--- src/rtl/icache_inv_queue.sv ---
// icache_inv_queue
//   Buffers word-addressed I-cache invalidation requests from a ready/valid
//   source and replays them one at a time to the I-cache. Each replay is a
//   one-cycle out_inv_valid pulse, and the cache answers with a one-cycle
//   out_inv_completed pulse. The head entry stays queued until it completes,
//   so in_inv_outstanding covers the in-flight request as well.
//
//   Optional feature: define ICACHE_INV_QUEUE_MERGE_EN to drop an incoming
//   request whose address already sits in the queue. Once the head has been
//   issued it is excluded from this match.
//
// Ports
//   clk                 clock, all state on rising edge
//   rst_n               asynchronous active-low reset
//   in_inv_addr[29:0]   word address [31:2] to invalidate
//   in_inv_valid        upstream request valid
//   in_inv_ready        queue can accept (transfer on valid & ready)
//   in_inv_outstanding  any accepted invalidation not yet completed
//   out_inv_addr[29:0]  address of the request in flight
//   out_inv_valid       one-cycle issue pulse
//   out_inv_completed   downstream completion pulse
//
// state     | meaning
// ST_IDLE   | nothing in flight; load head when queue non-empty
// ST_REQ    | issue pulse cycle for out_inv_addr
// ST_WAIT   | request issued, waiting for out_inv_completed
module icache_inv_queue #(
  parameter int DEPTH = 4
) (
  input  logic        clk,
  input  logic        rst_n,
  input  logic [29:0] in_inv_addr,
  input  logic        in_inv_valid,
  output logic        in_inv_ready,
  output logic        in_inv_outstanding,
  output logic [29:0] out_inv_addr,
  output logic        out_inv_valid,
  input  logic        out_inv_completed
);

  localparam int PTR_W = $clog2(DEPTH);
  localparam int CNT_W = PTR_W + 1;
  localparam logic [CNT_W-1:0] FULL_CNT = CNT_W'(DEPTH);

  localparam logic [1:0] ST_IDLE = 2'd0;
  localparam logic [1:0] ST_REQ  = 2'd1;
  localparam logic [1:0] ST_WAIT = 2'd2;

  logic [29:0]      mem_q [DEPTH];
  logic [PTR_W-1:0] wr_ptr_q, wr_ptr_d;
  logic [PTR_W-1:0] rd_ptr_q, rd_ptr_d;
  logic [CNT_W-1:0] count_q, count_d;
  logic [1:0]       state_q, state_d;
  logic [29:0]      out_addr_q, out_addr_d;
  logic             merge_hit;
  logic             push;
  logic             pop;

  // Ready depends only on the registered count; a pop this cycle does not
  // free room for a push in the same cycle.
  assign in_inv_ready       = rst_n & (count_q != FULL_CNT);
  assign in_inv_outstanding = (count_q != '0);
  assign out_inv_valid      = (state_q == ST_REQ);
  assign out_inv_addr       = out_addr_q;

`ifdef ICACHE_INV_QUEUE_MERGE_EN
  logic [PTR_W-1:0] idx;

  // The issued head is skipped: the cache may already be past that line,
  // so a fresh request for it must still be replayed.
  always_comb begin
    merge_hit = 1'b0;
    idx       = '0;
    for (int k = 0; k < DEPTH; k++) begin
      idx = rd_ptr_q + PTR_W'(k);
      if ((CNT_W'(k) < count_q) && !((k == 0) && (state_q != ST_IDLE)) &&
          (mem_q[idx] == in_inv_addr)) begin
        merge_hit = 1'b1;
      end
    end
  end
`else
  assign merge_hit = 1'b0;
`endif

  always_comb begin
    push       = in_inv_valid & in_inv_ready & ~merge_hit;
    pop        = out_inv_completed & ((state_q == ST_REQ) | (state_q == ST_WAIT));
    wr_ptr_d   = push ? wr_ptr_q + PTR_W'(1) : wr_ptr_q;
    rd_ptr_d   = pop  ? rd_ptr_q + PTR_W'(1) : rd_ptr_q;
    count_d    = count_q;
    state_d    = state_q;
    out_addr_d = out_addr_q;

    case ({push, pop})
      2'b10:   count_d = count_q + CNT_W'(1);
      2'b01:   count_d = count_q - CNT_W'(1);
      default: count_d = count_q;
    endcase

    case (state_q)
      ST_IDLE: begin
        if (count_q != '0) begin
          out_addr_d = mem_q[rd_ptr_q];
          state_d    = ST_REQ;
        end
      end
      ST_REQ:  state_d = out_inv_completed ? ST_IDLE : ST_WAIT;
      ST_WAIT: if (out_inv_completed) state_d = ST_IDLE;
      default: state_d = ST_IDLE;
    endcase
  end

  always_ff @(posedge clk) begin
    if (push) mem_q[wr_ptr_q] <= in_inv_addr;
  end

  always_ff @(posedge clk or negedge rst_n) begin
    if (!rst_n) begin
      wr_ptr_q   <= '0;
      rd_ptr_q   <= '0;
      count_q    <= '0;
      state_q    <= ST_IDLE;
      out_addr_q <= '0;
    end else begin
      wr_ptr_q   <= wr_ptr_d;
      rd_ptr_q   <= rd_ptr_d;
      count_q    <= count_d;
      state_q    <= state_d;
      out_addr_q <= out_addr_d;
    end
  end

endmodule

--- config.mk ---
export PLATFORM = ihp-sg13g2
export DESIGN_NAME = icache_inv_queue
export DESIGN_NICKNAME = d
export VERILOG_FILES = /design/src/rtl/icache_inv_queue.sv
export SDC_FILE = /design/constraint.sdc
export NUM_CORES = 1
export LEC_CHECK = 0
export ABC_AREA = 1
export BUFFER_PORTS_ARGS = -buffer_cell sg13g2_buf_2
export CAP_MARGIN = 15
export CORE_ASPECT_RATIO = 2
export CORE_MARGIN = 25
export CORE_UTILIZATION = 50
export DETAILED_ROUTE_END_ITERATION = 10
export GPL_TIMING_DRIVEN = 0
export MAX_ROUTING_LAYER = Metal4
export PLACE_DENSITY = 0.73
export SYNTH_ARGS = -nofsm -noshare
export SYNTH_HDL_FRONTEND = slang
export SYNTH_SLANG_ARGS = --single-unit
--- constraint.sdc ---
create_clock -name clk -period 2.8 [get_ports clk]
set_input_delay 0.56 -clock clk [delete_from_list [all_inputs] [get_ports clk]]
set_output_delay 0.56 -clock clk [all_outputs]
set_load 0.005 [all_outputs]
# Word-level counts from Yosys, hierarchy flattened
# Memories as Yosys holds them, arrays and structs flattened. A register that Yosys moved wholly into a read port is not among the register bits.
# Index checks and enable logic that the tools add are counted.
[op_classes]
bitwise = 4
n_mux = 7
n_reduce_logical = 6
add_sub_neg = 4
n_eq_ne = 7
[ops]
columns = ["operator", "n"]
rows = [
  ["two-way mux 2 bit", 3],
  ["one-hot mux 2 bit (3 select lines)", 1],
  ["one-hot mux 3 bit (2 select lines)", 1],
  ["adder 2 x 1 -> 2 bit, second input constant", 2],
  ["equality test 2 x 1 -> 1 bit, second input constant", 2],
  ["equality test 2 bit, second input constant", 2],
  ["inequality test 2 bit, second input constant", 2],
  ["AND reduction 2 bit", 2],
  ["adder 3 x 1 -> 3 bit, second input constant", 1],
  ["bitwise AND 1 bit", 3],
  ["inequality test 3 bit, second input constant", 1],
  ["nonzero test 3 bit", 1],
  ["subtractor 3 x 1 -> 3 bit, second input constant", 1],
  ["zero test 2 bit", 1],
  ["two-way mux 1 bit", 2],
  ["nonzero test 2 bit", 1],
  ["zero test 1 bit", 1],
  ["OR 1 bit", 1],
]
[word_totals]
ramBits = 120
memories = 1
ff_bits = 9
word_cells = 33
out_inout_bits = 33
inputBits = 34
[memory_table]
columns = ["memory", "words", "width", "rd", "rd_ports_with_merged_regs", "wr", "line_no", "text"]
rows = [
  ["mem_q", 4, 30, 1, 1, 1, "49", "logic [29:0] mem_q [DEPTH];"],
]

# Logic depth before layout (Yosys ltp)
# Gate-level depths: netlist of the first run.
[depth]
word_depth = 5
mapped_depth = 9
mapped_depth_nobuf = 7

# Worst setup path after synthesis of the first run
# OpenSTA, ideal clock, no wires.
[synth_timing]
path_type = "in2reg"
startpoint = "in in_inv_valid"
endpoint = "mem mem_q[3][0]"
n_path_buf = 3
path_stages = 6
slack_ns = 1.592
required_ns = 2.676
setup_time_ns = 0.124
arrival_time_ns = 1.085
path_cell_list = "nand3_1 buf_2 nor3_2 buf_4 buf_4 a21oi_1"
[synth_between]
elab_chain_len = 3
[synth_lines]
columns = ["element", "line_no", "text"]
rows = [
  ["start, declared", "33", "input logic in_inv_valid,"],
  ["bitwise AND 1 bit", "87", "push = in_inv_valid & in_inv_ready & ~merge_hit;"],
  ["two-way mux 1 bit", "115", "if (push) mem_q[wr_ptr_q] <= in_inv_addr;"],
  ["two-way mux 1 bit (not written as such)", "115", ""],
  ["end, declared", "49", ""],
]
# No other way between the ends.

# Worst setup path after layout of the first run
[layout_timing]
startpoint = "in rst_n"
endpoint = "out in_inv_ready"
[layout_between]
elab_chain_len = 1
[layout_lines]
columns = ["element", "line_no", "text"]
rows = [
  ["start, declared", "31", "input logic rst_n,"],
  ["bitwise AND 1 bit", "61", "assign in_inv_ready = rst_n & (count_q != FULL_CNT);"],
  ["end, declared", "34", "output logic in_inv_ready,"],
]
# No other way between the ends.

==> results of run 1 <==
==> cells by family after synthesis <==
family,synth area share [%]
other cells,0.0551
compound gates,16.7
simple gates,10.3
mux,4.14
xor+xnor,0.551
flops,59.2
buf+inv,9.07
==> per-layer routing <==
layer	track usage (%)	up-vias	part of all wire, %
Metal5	-	-	0
Metal4	0.392	0	4.4
Metal3	11.7	131	40
Metal2	21.7	2610	56
Metal1	-	3034	-
==> registers in the layout, indices dropped and copies added, names as in the netlist <==
name,count
wr_ptr_q,2
rd_ptr_q,2
count_q,3
mem_q,120
out_inv_addr,30
state_q,2
==> worst paths after layout <==
path | startpoint | to | slack (ps) | cells past startpoint
max | rst_n | in_inv_ready | 650 | 7
min | mem_q[2][25] | mem_q[2][25] | 280 | 2
max reg2reg | rd_ptr_q[0] | out_inv_addr[23] | 1430 | 8
min reg2reg | mem_q[2][25] | mem_q[2][25] | 280 | 2
max in group asynchronous | rst_n | out_inv_addr[26] | 1610 | 4
min in group asynchronous | rst_n | out_inv_addr[21] | 630 | 2
==> cells in the final DEF (no fill, tap or decap) <==
cell and n:
xor2_1 1, nor2_1 64, buf_4 7, and3_1 1, buf_16 16, inv_1 70
buf_1 60, nand3_1 8, o21ai_1 123, dfrbpq_1 159, a21oi_1 119, xnor2_1 4
nor3_2 1, nor2b_2 2, mux2_1 30, nand2_1 101, nor2_2 1, tiehi 120
buf_2 84, nand2_2 2, buf_8 54, inv_2 1
==> cell type report <==
class | instances | area, um^2 | share of cell area (%)
buffer | 53 | 811 | 4.91
inverter | 70 | 383 | 2.32
timing repair buffer | 119 | 983 | 5.95
sequential | 159 | 7790 | 47.2
clock buffer | 49 | 1500 | 9.11
tie | 120 | 871 | 5.27
multi-input combinational | 457 | 4170 | 25.2
clock inverter | 1 | 5.44 | 0.0330
==> power breakdown <==
| part | total, W | internal, W | switching [W] |
|---|---|---|---|
| Combinational | 0.00244 | 0.00106 | 0.00139 |
| Sequential | 0.00491 | 0.00458 | 0.000330 |
| Clock | 0.00243 | 0.00169 | 0.000742 |
| Total | 0.00979 | 0.00733 | 0.00246 |
==> tightest hold or removal path, cell delays in order (launching register included) <==
cell	delay [ps]
dfrbpq_1	170
nand2_1	40
o21ai_1	40
==> through the flow <==
stage	hold slack (ps)	utilization [%]	cell area, um^2	instances
floorplan	266	-	14000	859
global placement	276	56.4	14600	925
detailed placement	281	57.9	15000	978
CTS	289	63.7	16500	1028
global route	295	63.7	16500	1028
finish	284	63.7	16500	1028
==> results.json, run 1 <==
{
  "drtPass1Iterations": 4,
  "drt_iter0_markers": 285,
  "arrival_ps": 1590,
  "path_class": "in2out",
  "drc": 0,
  "postSynthAreaPerCell_um2": 17.8,
  "pre_cts_ws_ps": 323,
  "clk_latency_ps": 370,
  "yosysWarnings": 1,
  "antenna_found_initial": 0,
  "root_buffer": "buf_8",
  "vdd_drop_max_mv": 8.78,
  "synth_most_common_cell": "dfrbpq_1",
  "grtUsageTotal_pct": 11.3,
  "routed_wl_mm": 27.0,
  "violations": "fanout limit",
  "syn_to_final_growth_pct": 25.5,
  "wl_metal4_mm": 1.19,
  "antenna_cells": 0,
  "crit_fanout": 8,
  "yosys_register_bits": 159,
  "finalSetupViolCount": 0,
  "wl_metal2_mm": 15.2,
  "vias": 5775,
  "outcome": "finished with violations",
  "start_util_pct": 50.8,
  "ant_nets": 0,
  "drv_fanout": 1,
  "die-area_um2": 46000,
  "cts_max_level": 5,
  "overflow": 0,
  "hp-class": "reg2reg",
  "crit_family": "buffers and inverters",
  "max_freq_mhz": 464,
  "num_tap_cells": 0,
  "io_buffers": 66,
  "power.total_w": 0.00979,
  "place_hpwl_mm": 20.9,
  "num_rows": 60,
  "slowest_delay_ps": 270,
  "setup_ws_ps": 646,
  "synth_top_area_share_pct": 59.2,
  "relSlewSlack_pct": 85.9,
  "cts_tree": "done",
  "synth_area_leader_cell": "dfrbpq_1",
  "holdBufCountCts": 0,
  "slew_viol_final": 0,
  "io_pins": 67,
  "powerDensity_nw_per_um2": 593,
  "grt_pass1_vias": 6092,
  "ys.flop_type": "dfrbpq_1",
  "crit_path_frequent_cell": "buf_1",
  "yosys-top-cells-count": "159 x dfrbpq_1, 123 x o21ai_1, 119 x a21oi_1",
  "seq_area_frac_synth_pct": 59.2,
  "cts_resized": 0,
  "core_area_um2": 25900,
  "cts_inserted_buffers": 49,
  "cp.buffers_inverters": 6,
  "metal3_length_mm": 10.7,
  "nets": 1063,
  "post-route-period-util_pct": 76.9,
  "fin_setup_tns_ps": 0,
  "rsz0062_at_grt": "no",
  "die_x_um": 165,
  "viasPerCell": 5.62,
  "grt_max_degree": 17,
  "critical_path_required_ps": 2240,
  "synth_area_um2": 13200,
  "synth.distinct_cells": 21,
  "clock_skew_ps": 7.37,
  "clk_pin_slew_ps": 20,
  "syn_inst": 740,
  "grt_pass1_wl_mm": 41.5,
  "place.gp.congestion": 0.585,
  "max_slew.worst_pin.slew_ps": 353,
  "cp-start-kind": "primary input",
  "nFillCells": 1339,
  "leakage_nw": 691,
  "cp_cell_sequence": "buf_2 -> buf_1 -> buf_1 -> buf_1 -> nand2_2 -> inv_1 -> buf_2",
  "synth.area.top_cells": "dfrbpq_1 59%, o21ai_1 8.5%, a21oi_1 8.2%",
  "clockBufferDepth": 3,
  "end_kind": "output pin",
  "final_hold_viol_count": 0,
  "die_h_um": 279,
  "cts_sinks": 159,
  "maxCapViolations": 0,
  "wire_per_inst_um": 26.3,
  "drive_above_1_share_pct": 16.3,
  "slowest_stage": "buf_1",
  "fin_crit_ps": 2150,
  "cts_setup_buffers": 0
}
Power figures use the tool's default switching activity.
==> run 2: changes to the inputs <==
--- a/config.mk
+++ b/config.mk
@@ -5,7 +5,7 @@
 export SDC_FILE = /design/constraint.sdc
 export NUM_CORES = 1
 export LEC_CHECK = 0
-export ABC_AREA = 1
+export ABC_AREA = 0
 export BUFFER_PORTS_ARGS = -buffer_cell sg13g2_buf_2
 export CAP_MARGIN = 15
 export CORE_ASPECT_RATIO = 2
@@ -14,7 +14,7 @@
 export DETAILED_ROUTE_END_ITERATION = 10
 export GPL_TIMING_DRIVEN = 0
 export MAX_ROUTING_LAYER = Metal4
-export PLACE_DENSITY = 0.73
+export PLACE_DENSITY = 0.74
 export SYNTH_ARGS = -nofsm -noshare
 export SYNTH_HDL_FRONTEND = slang
 export SYNTH_SLANG_ARGS = --single-unit
==> constraint.sdc (replaced) <==
create_clock -name clk -period 2 [get_ports clk]
set_input_delay 0.4 -clock clk [delete_from_list [all_inputs] [get_ports clk]]
set_output_delay 0.4 -clock clk [all_outputs]
set_load 0.005 [all_outputs]
==> run 2 against run 1 <==
- clock power is 40% higher
- global-route usage is 1.4 points lower
- synthesized cell count is 44% lower
- sequential share of layout area is 2.0 points higher
- via count is 30% lower
- clock-buffer cell count stayed put
- hold slack worse by 99 ps
- the run still ends with fanout limit unresolved
- power is 43% higher
- routed wire length is 15% lower
- register-to-register slack worse by 950 ps
- final area is 4.2% lower
==> results.json, run 2 <==
{
  "outcome": "finished with violations",
  "violations": "fanout limit",
  "die_x_um": 162,
  "post-route-period-util_pct": 91.0,
  "cp-start-kind": "primary input",
  "root_buffer": "buf_8",
  "wire_per_inst_um": 33.7,
  "synth.area.top_cells": "dfrbpq_1 62%, mux2_1 22%, mux4_1 9.1%",
  "vdd_drop_max_mv": 10.4,
  "arrival_ps": 2060,
  "syn_to_final_growth_pct": 25.3,
  "cts_max_level": 5,
  "viasPerCell": 5.95,
  "die-area_um2": 44600,
  "clockBufferDepth": 3,
  "leakage_nw": 711,
  "pre_cts_ws_ps": -539,
  "hold_start": "out_inv_completed",
  "yosys_register_bits": 159,
  "cts_sinks": 159,
  "synth_top_area_share_pct": 61.7,
  "clk_latency_ps": 370,
  "p_int_w": 0.0112,
  "io_buffers": 66,
  "timing.hold.ws_ps": 185,
  "hp-class": "in2reg",
  "path_class": "in2reg",
  "final_cell_mix": "159 x dfrbpq_1, 151 x mux2_1, 120 x tiehi",
  "holdBufCountCts": 0,
  "seq_area_frac_synth_pct": 61.7,
  "yosys-top-cells-count": "159 x dfrbpq_1, 151 x mux2_1, 30 x mux4_1",
  "start_util_pct": 50.6,
  "postSynthAreaPerCell_um2": 30.2,
  "cts_tree": "done",
  "synth_comb_area_leader": "multiplexers",
  "critical_path_required_ps": 2240,
  "relSlewSlack_pct": 81.0,
  "num_tap_cells": 0,
  "cts_inserted_buffers": 49,
  "synth_compound_area_share_pct": 1.15,
  "grt_pass1_wl_mm": 35.1,
  "finalSetupViolCount": 0,
  "clk_pin_slew_ps": 30,
  "setup_ws_ps": 181,
  "nets": 718,
  "powerDensity_nw_per_um2": 885,
  "instances_no_fill": 683,
  "ys.flop_type": "dfrbpq_1",
  "fin_util_pct": 63.5,
  "drtPass1Iterations": 4,
  "clkPwrFrac_pct": 24.3,
  "grtUsageTotal_pct": 9.90,
  "reg2reg_depth": 8,
  "routed_wl_mm": 23.0,
  "yosysWarnings": 1,
  "power.total_w": 0.0140,
  "final_common_cell": "dfrbpq_1",
  "rsz0062_at_grt": "no",
  "grt_max_degree": 17,
  "p_sw_w": 0.00284,
  "synth_area_leader_cell": "dfrbpq_1",
  "synth_xor_area_share_pct": 0.575,
  "whs_path_depth": 2,
  "max_slew.worst_pin.slew_ps": 477,
  "clock_skew_ps": 9.21,
  "nFillCells": 1096,
  "power_frac_seq_pct": 50.6,
  "syn_inst": 418,
  "r2r_start": "count_q[2]",
  "io_pins": 67,
  "cts_resized": 3,
  "cts_setup_buffers": 0,
  "synthMuxAreaShare_pct": 30.7,
  "maxCapViolations": 0,
  "drive_above_1_share_pct": 21.8,
  "end_kind": "register",
  "place_inst": 633,
  "max_freq_mhz": 550,
  "grt_pass1_vias": 4601,
  "antenna_found_initial": 0,
  "num_rows": 59,
  "reg2reg_slack_ps": 480,
  "reg2reg_to": "out_inv_addr[15]",
  "die_h_um": 275,
  "final_hold_viol_count": 0,
  "place_hpwl_mm": 17.5,
  "synth_most_common_cell": "dfrbpq_1",
  "crit_fanout": 8,
  "slew_viol_final": 0,
  "place.gp.congestion": 0.618,
  "regMostFlops": "mem_q",
  "synth.distinct_cells": 29,
  "ant_nets": 0,
  "yosys.area_share.simple_pct": 2.00,
  "comb_power_share_pct": 25.1,
  "worstHoldEndpoint": "state_q[1]",
  "drc": 0,
  "vias": 4062,
  "synth_area_um2": 12600,
  "drv_fanout": 1,
  "antenna_cells": 0,
  "overflow": 0,
  "largest_reg_flops": 120,
  "core_area_um2": 24900,
  "fin_crit_ps": 1820,
  "swShare_pct": 20.3,
  "drt_iter0_markers": 156
}
-- run 2: cell count changes after synthesis, sizes merged, moves of 4 or more --
cell,change
a21oi,-113
and2,+4
buf,-23
inv,-67
mux2,+121
mux4,+30
nand2,-100
nand3,-5
nor2,-62
o21ai,-121
-- run 2: layer usage --
| metal | track usage (%) | wire length (um) |
|---|---|---|
| Metal2 | 18.7 | 13300 |
| Metal4 | 0.349 | 438 |
| Metal5 | - | 0 |
| Metal3 | 10.5 | 9270 |
-- run 2: cell type report --
| class | count | area, um^2 | area share [%] |
|---|---|---|---|
| multi-input cells | 225 | 4350 | 27.5 |
| flip-flops and latches | 159 | 7790 | 49.2 |
| tie cells | 120 | 871 | 5.50 |
| clock buffers | 49 | 1500 | 9.50 |
| repair buffers | 96 | 826 | 5.22 |
| plain buffers | 30 | 464 | 2.93 |
| clock inverters | 1 | 5.44 | 0.0344 |
| inverters | 3 | 16.3 | 0.103 |
-- run 2: stage by stage --
| stage | instance area, um^2 | TNS [ps] |
|---|---|---|
| after detailed placement | 14300 | -42700 |
| after global routing | 15800 | 0 |
| after CTS | 15800 | 0 |
| after global placement | 14100 | -1960 |
| after floorplan | 13500 | 0 |
| final | 15800 | 0 |
-- run 2: cells by family (layout without fill, tap and decap cells) --
| logic type | count (synthesis) | count (layout) |
|---|---|---|
| xor gates and xnor gates | 5 | 5 |
| DFF | 159 | 159 |
| and+or+nand+nor | 26 | 26 |
| other | 1 | 120 |
| AOI/OAI and AO/OA | 13 | 13 |
| buffers and inverters | 33 | 179 |
| muxes | 181 | 181 |
-- run 2: how the worst max path moves through the flow --
stage / start / endpoint / slack, ps / cells after the start
6_report: rst_n / mem_q[1][7] / 180 / 11
5_1_grt: rst_n / mem_q[3][16] / 50 / 11
4_1_cts: rst_n / mem_q[0][17] / 30 / 10
3_5_place_dp: rst_n / mem_q[0][2] / -540 / 10
3_3_place_gp: rst_n / mem_q[0][3] / -80 / 6
2_1_floorplan: in_inv_valid / mem_q[0][0] / 820 / 5
-- run 2: worst max-delay path: stages --
cell,delay (ps)
buf_2,50
buf_1,210
buf_2,200
buf_2,180
nand2_2,120
a21oi_2,150
nand3b_1,130
buf_4,120
buf_8,80
buf_1,220
mux2_1,190
-- run 2: power by group through the flow --
stage	Clock, W	Combinational (W)	Sequential (W)
after floorplan	0	0.00265	0.00692
after global placement	0	0.00335	0.00703
after detailed placement	0	0.00354	0.00713
after CTS	0.00343	0.00357	0.00710
after global routing	0.00359	0.00381	0.00721
final	0.00340	0.00352	0.00709
==> run 3: changes to the inputs <==
--- a/config.mk
+++ b/config.mk
@@ -5,16 +5,16 @@
 export SDC_FILE = /design/constraint.sdc
 export NUM_CORES = 1
 export LEC_CHECK = 0
-export ABC_AREA = 0
+export ABC_AREA = 1
 export BUFFER_PORTS_ARGS = -buffer_cell sg13g2_buf_2
 export CAP_MARGIN = 15
 export CORE_ASPECT_RATIO = 2
-export CORE_MARGIN = 25
+export CORE_MARGIN = 20
 export CORE_UTILIZATION = 50
 export DETAILED_ROUTE_END_ITERATION = 10
 export GPL_TIMING_DRIVEN = 0
 export MAX_ROUTING_LAYER = Metal4
-export PLACE_DENSITY = 0.74
+export PLACE_DENSITY = 0.73
 export SYNTH_ARGS = -nofsm -noshare
 export SYNTH_HDL_FRONTEND = slang
 export SYNTH_SLANG_ARGS = --single-unit
==> run 3 against run 2 <==
- via count up 50%
- sequential share of layout area is 2.1 points lower
- the flow still finishes with violations (fanout limit)
- combinational power hardly changed
- power decreased by 1.4%
- sequential cell count stayed put
- clock-buffer cell count did not move
- routed wire length increased by 28%
- sequential power decreased by 3%
==> results.json, run 3 (same netlist as run 1, synthesis figures left out) <==
{
  "outcome": "finished with violations",
  "violations": "fanout limit",
  "holdBufCountCts": 0,
  "die_h_um": 269,
  "start_util_pct": 51.7,
  "clk_pin_slew_ps": 30,
  "r2r_start": "rd_ptr_q[0]",
  "whs_path_depth": 2,
  "routed_wl_mm": 29.5,
  "antenna_cells": 0,
  "end_kind": "register",
  "reg2reg_depth": 9,
  "relSlewSlack_pct": 86.1,
  "place_inst": 978,
  "cts_inserted_buffers": 49,
  "clock_skew_ps": 8.64,
  "die_x_um": 155,
  "max_slew.worst_pin.slew_ps": 348,
  "die-area_um2": 41700,
  "setup_ws_ps": 190,
  "syn_to_final_growth_pct": 25.6,
  "path_class": "in2reg",
  "drt_iter0_markers": 375,
  "cts_max_level": 5,
  "io_buffers": 66,
  "grt_pass1_vias": 6131,
  "pre_cts_ws_ps": -440,
  "post-route-period-util_pct": 90.5,
  "powerDensity_nw_per_um2": 836,
  "reg2reg_slack_ps": 600,
  "largest_reg_flops": 120,
  "power.total_w": 0.0138,
  "vdd_drop_max_mv": 12.4,
  "drive_above_1_share_pct": 16.8,
  "root_buffer": "buf_8",
  "instances_no_fill": 1028,
  "cp-start-kind": "primary input",
  "num_tap_cells": 0,
  "grt_pass1_wl_mm": 44.4,
  "antenna_found_initial": 0,
  "max_freq_mhz": 552,
  "wire_per_inst_um": 28.7,
  "clockBufferDepth": 3,
  "finalSetupViolCount": 0,
  "overflow": 0,
  "drtPass1Iterations": 5,
  "vias": 6111,
  "hold_start": "out_inv_completed",
  "leakage_nw": 673,
  "cts_sinks": 159,
  "cts_tree": "done",
  "fin_util_pct": 64.9,
  "drc": 0,
  "nets": 1063,
  "final_hold_viol_count": 0,
  "crit_fanout": 8,
  "critical_path_required_ps": 2230,
  "viasPerCell": 5.94,
  "place_hpwl_mm": 22.5,
  "grt_max_degree": 17,
  "clk_latency_ps": 370,
  "cts_setup_buffers": 0,
  "nFillCells": 1280,
  "arrival_ps": 2040,
  "hp-class": "in2reg",
  "num_rows": 59,
  "worstHoldEndpoint": "state_q[1]",
  "io_pins": 67,
  "fin_setup_tns_ps": 0,
  "regMostFlops": "mem_q",
  "grtUsageTotal_pct": 13.5,
  "drv_fanout": 1,
  "final_common_cell": "dfrbpq_1",
  "fin_crit_ps": 1810,
  "final_cell_mix": "159 x dfrbpq_1, 123 x o21ai_1, 120 x tiehi",
  "core_area_um2": 25500,
  "maxCapViolations": 0,
  "ant_nets": 0,
  "rsz0062_at_grt": "no",
  "reg2reg_to": "out_inv_addr[10]",
  "slew_viol_final": 0,
  "place.gp.congestion": 0.624
}
[run 3: cell types whose count changed in the layout (fill, tap and decap cells not counted), sizes merged, moves of 46 or more]
cell   delta
mux2    -121
nor2     +62
nand2   +100
buf      +46
inv      +67
o21ai   +121
a21oi   +113
[run 3: report_power, final]
group / internal [W] / switching (W) / total (W)
combinational: 0.00148 / 0.00201 / 0.00349
sequential: 0.00641 / 0.000486 / 0.00690
clock: 0.00237 / 0.00107 / 0.00344
total: 0.0103 / 0.00356 / 0.0138
[run 3: final cells by class]
class                   instances  area (um^2)  area share [%]
plain buffers                  53          811            4.91
clock buffers                  49         1500            9.10
clock inverters                 1         5.44          0.0329
inverters                      70          383            2.32
multi-input cells             457         4170            25.2
flip-flops and latches        159         7790            47.1
tie cells                     120          871            5.27
repair buffers                119          998            6.04
[run 3: worst max path at each step]
stage,to,depth (start not counted),start
6_report,mem_q[2][6],12,rst_n
2_1_floorplan,mem_q[3][0],6,in_inv_valid
3_5_place_dp,mem_q[3][26],12,rst_n
3_3_place_gp,mem_q[3][7],7,rst_n
4_1_cts,mem_q[3][23],12,rst_n
5_1_grt,mem_q[2][28],12,rst_n
[run 3: routing by layer]
metal / vias to the layer above / wire length [um] / track usage [%]
Metal2: 2876 / 16600 / 26.8
Metal5: - / 0 / -
Metal1: 3021 / - / -
Metal3: 214 / 11000 / 12.8
Metal4: 0 / 1920 / 0.999
[run 3: through the flow]
stage / hold slack, ps / area, um^2
final: 165 / 16500
after global routing: 132 / 16500
after CTS: 151 / 16500
after detailed placement: 282 / 15000
after global placement: 277 / 14600
after floorplan: 266 / 14000
[run 3: worst max-delay path, cell delays in order]
cell and delay, ps:
buf_2 50, buf_1 180, buf_2 190, buf_2 160, buf_4 160, nand2_2 70, nor2b_2 110, nand3_1 120
buf_4 140, buf_8 90, buf_1 220, o21ai_1 150
[run 3: what timing repair did]
action,CTS,global route
gates resized for setup,1,5
hold endpoints to repair,0,0
endpoints found under the setup margin,37,77
pin swaps,0,0
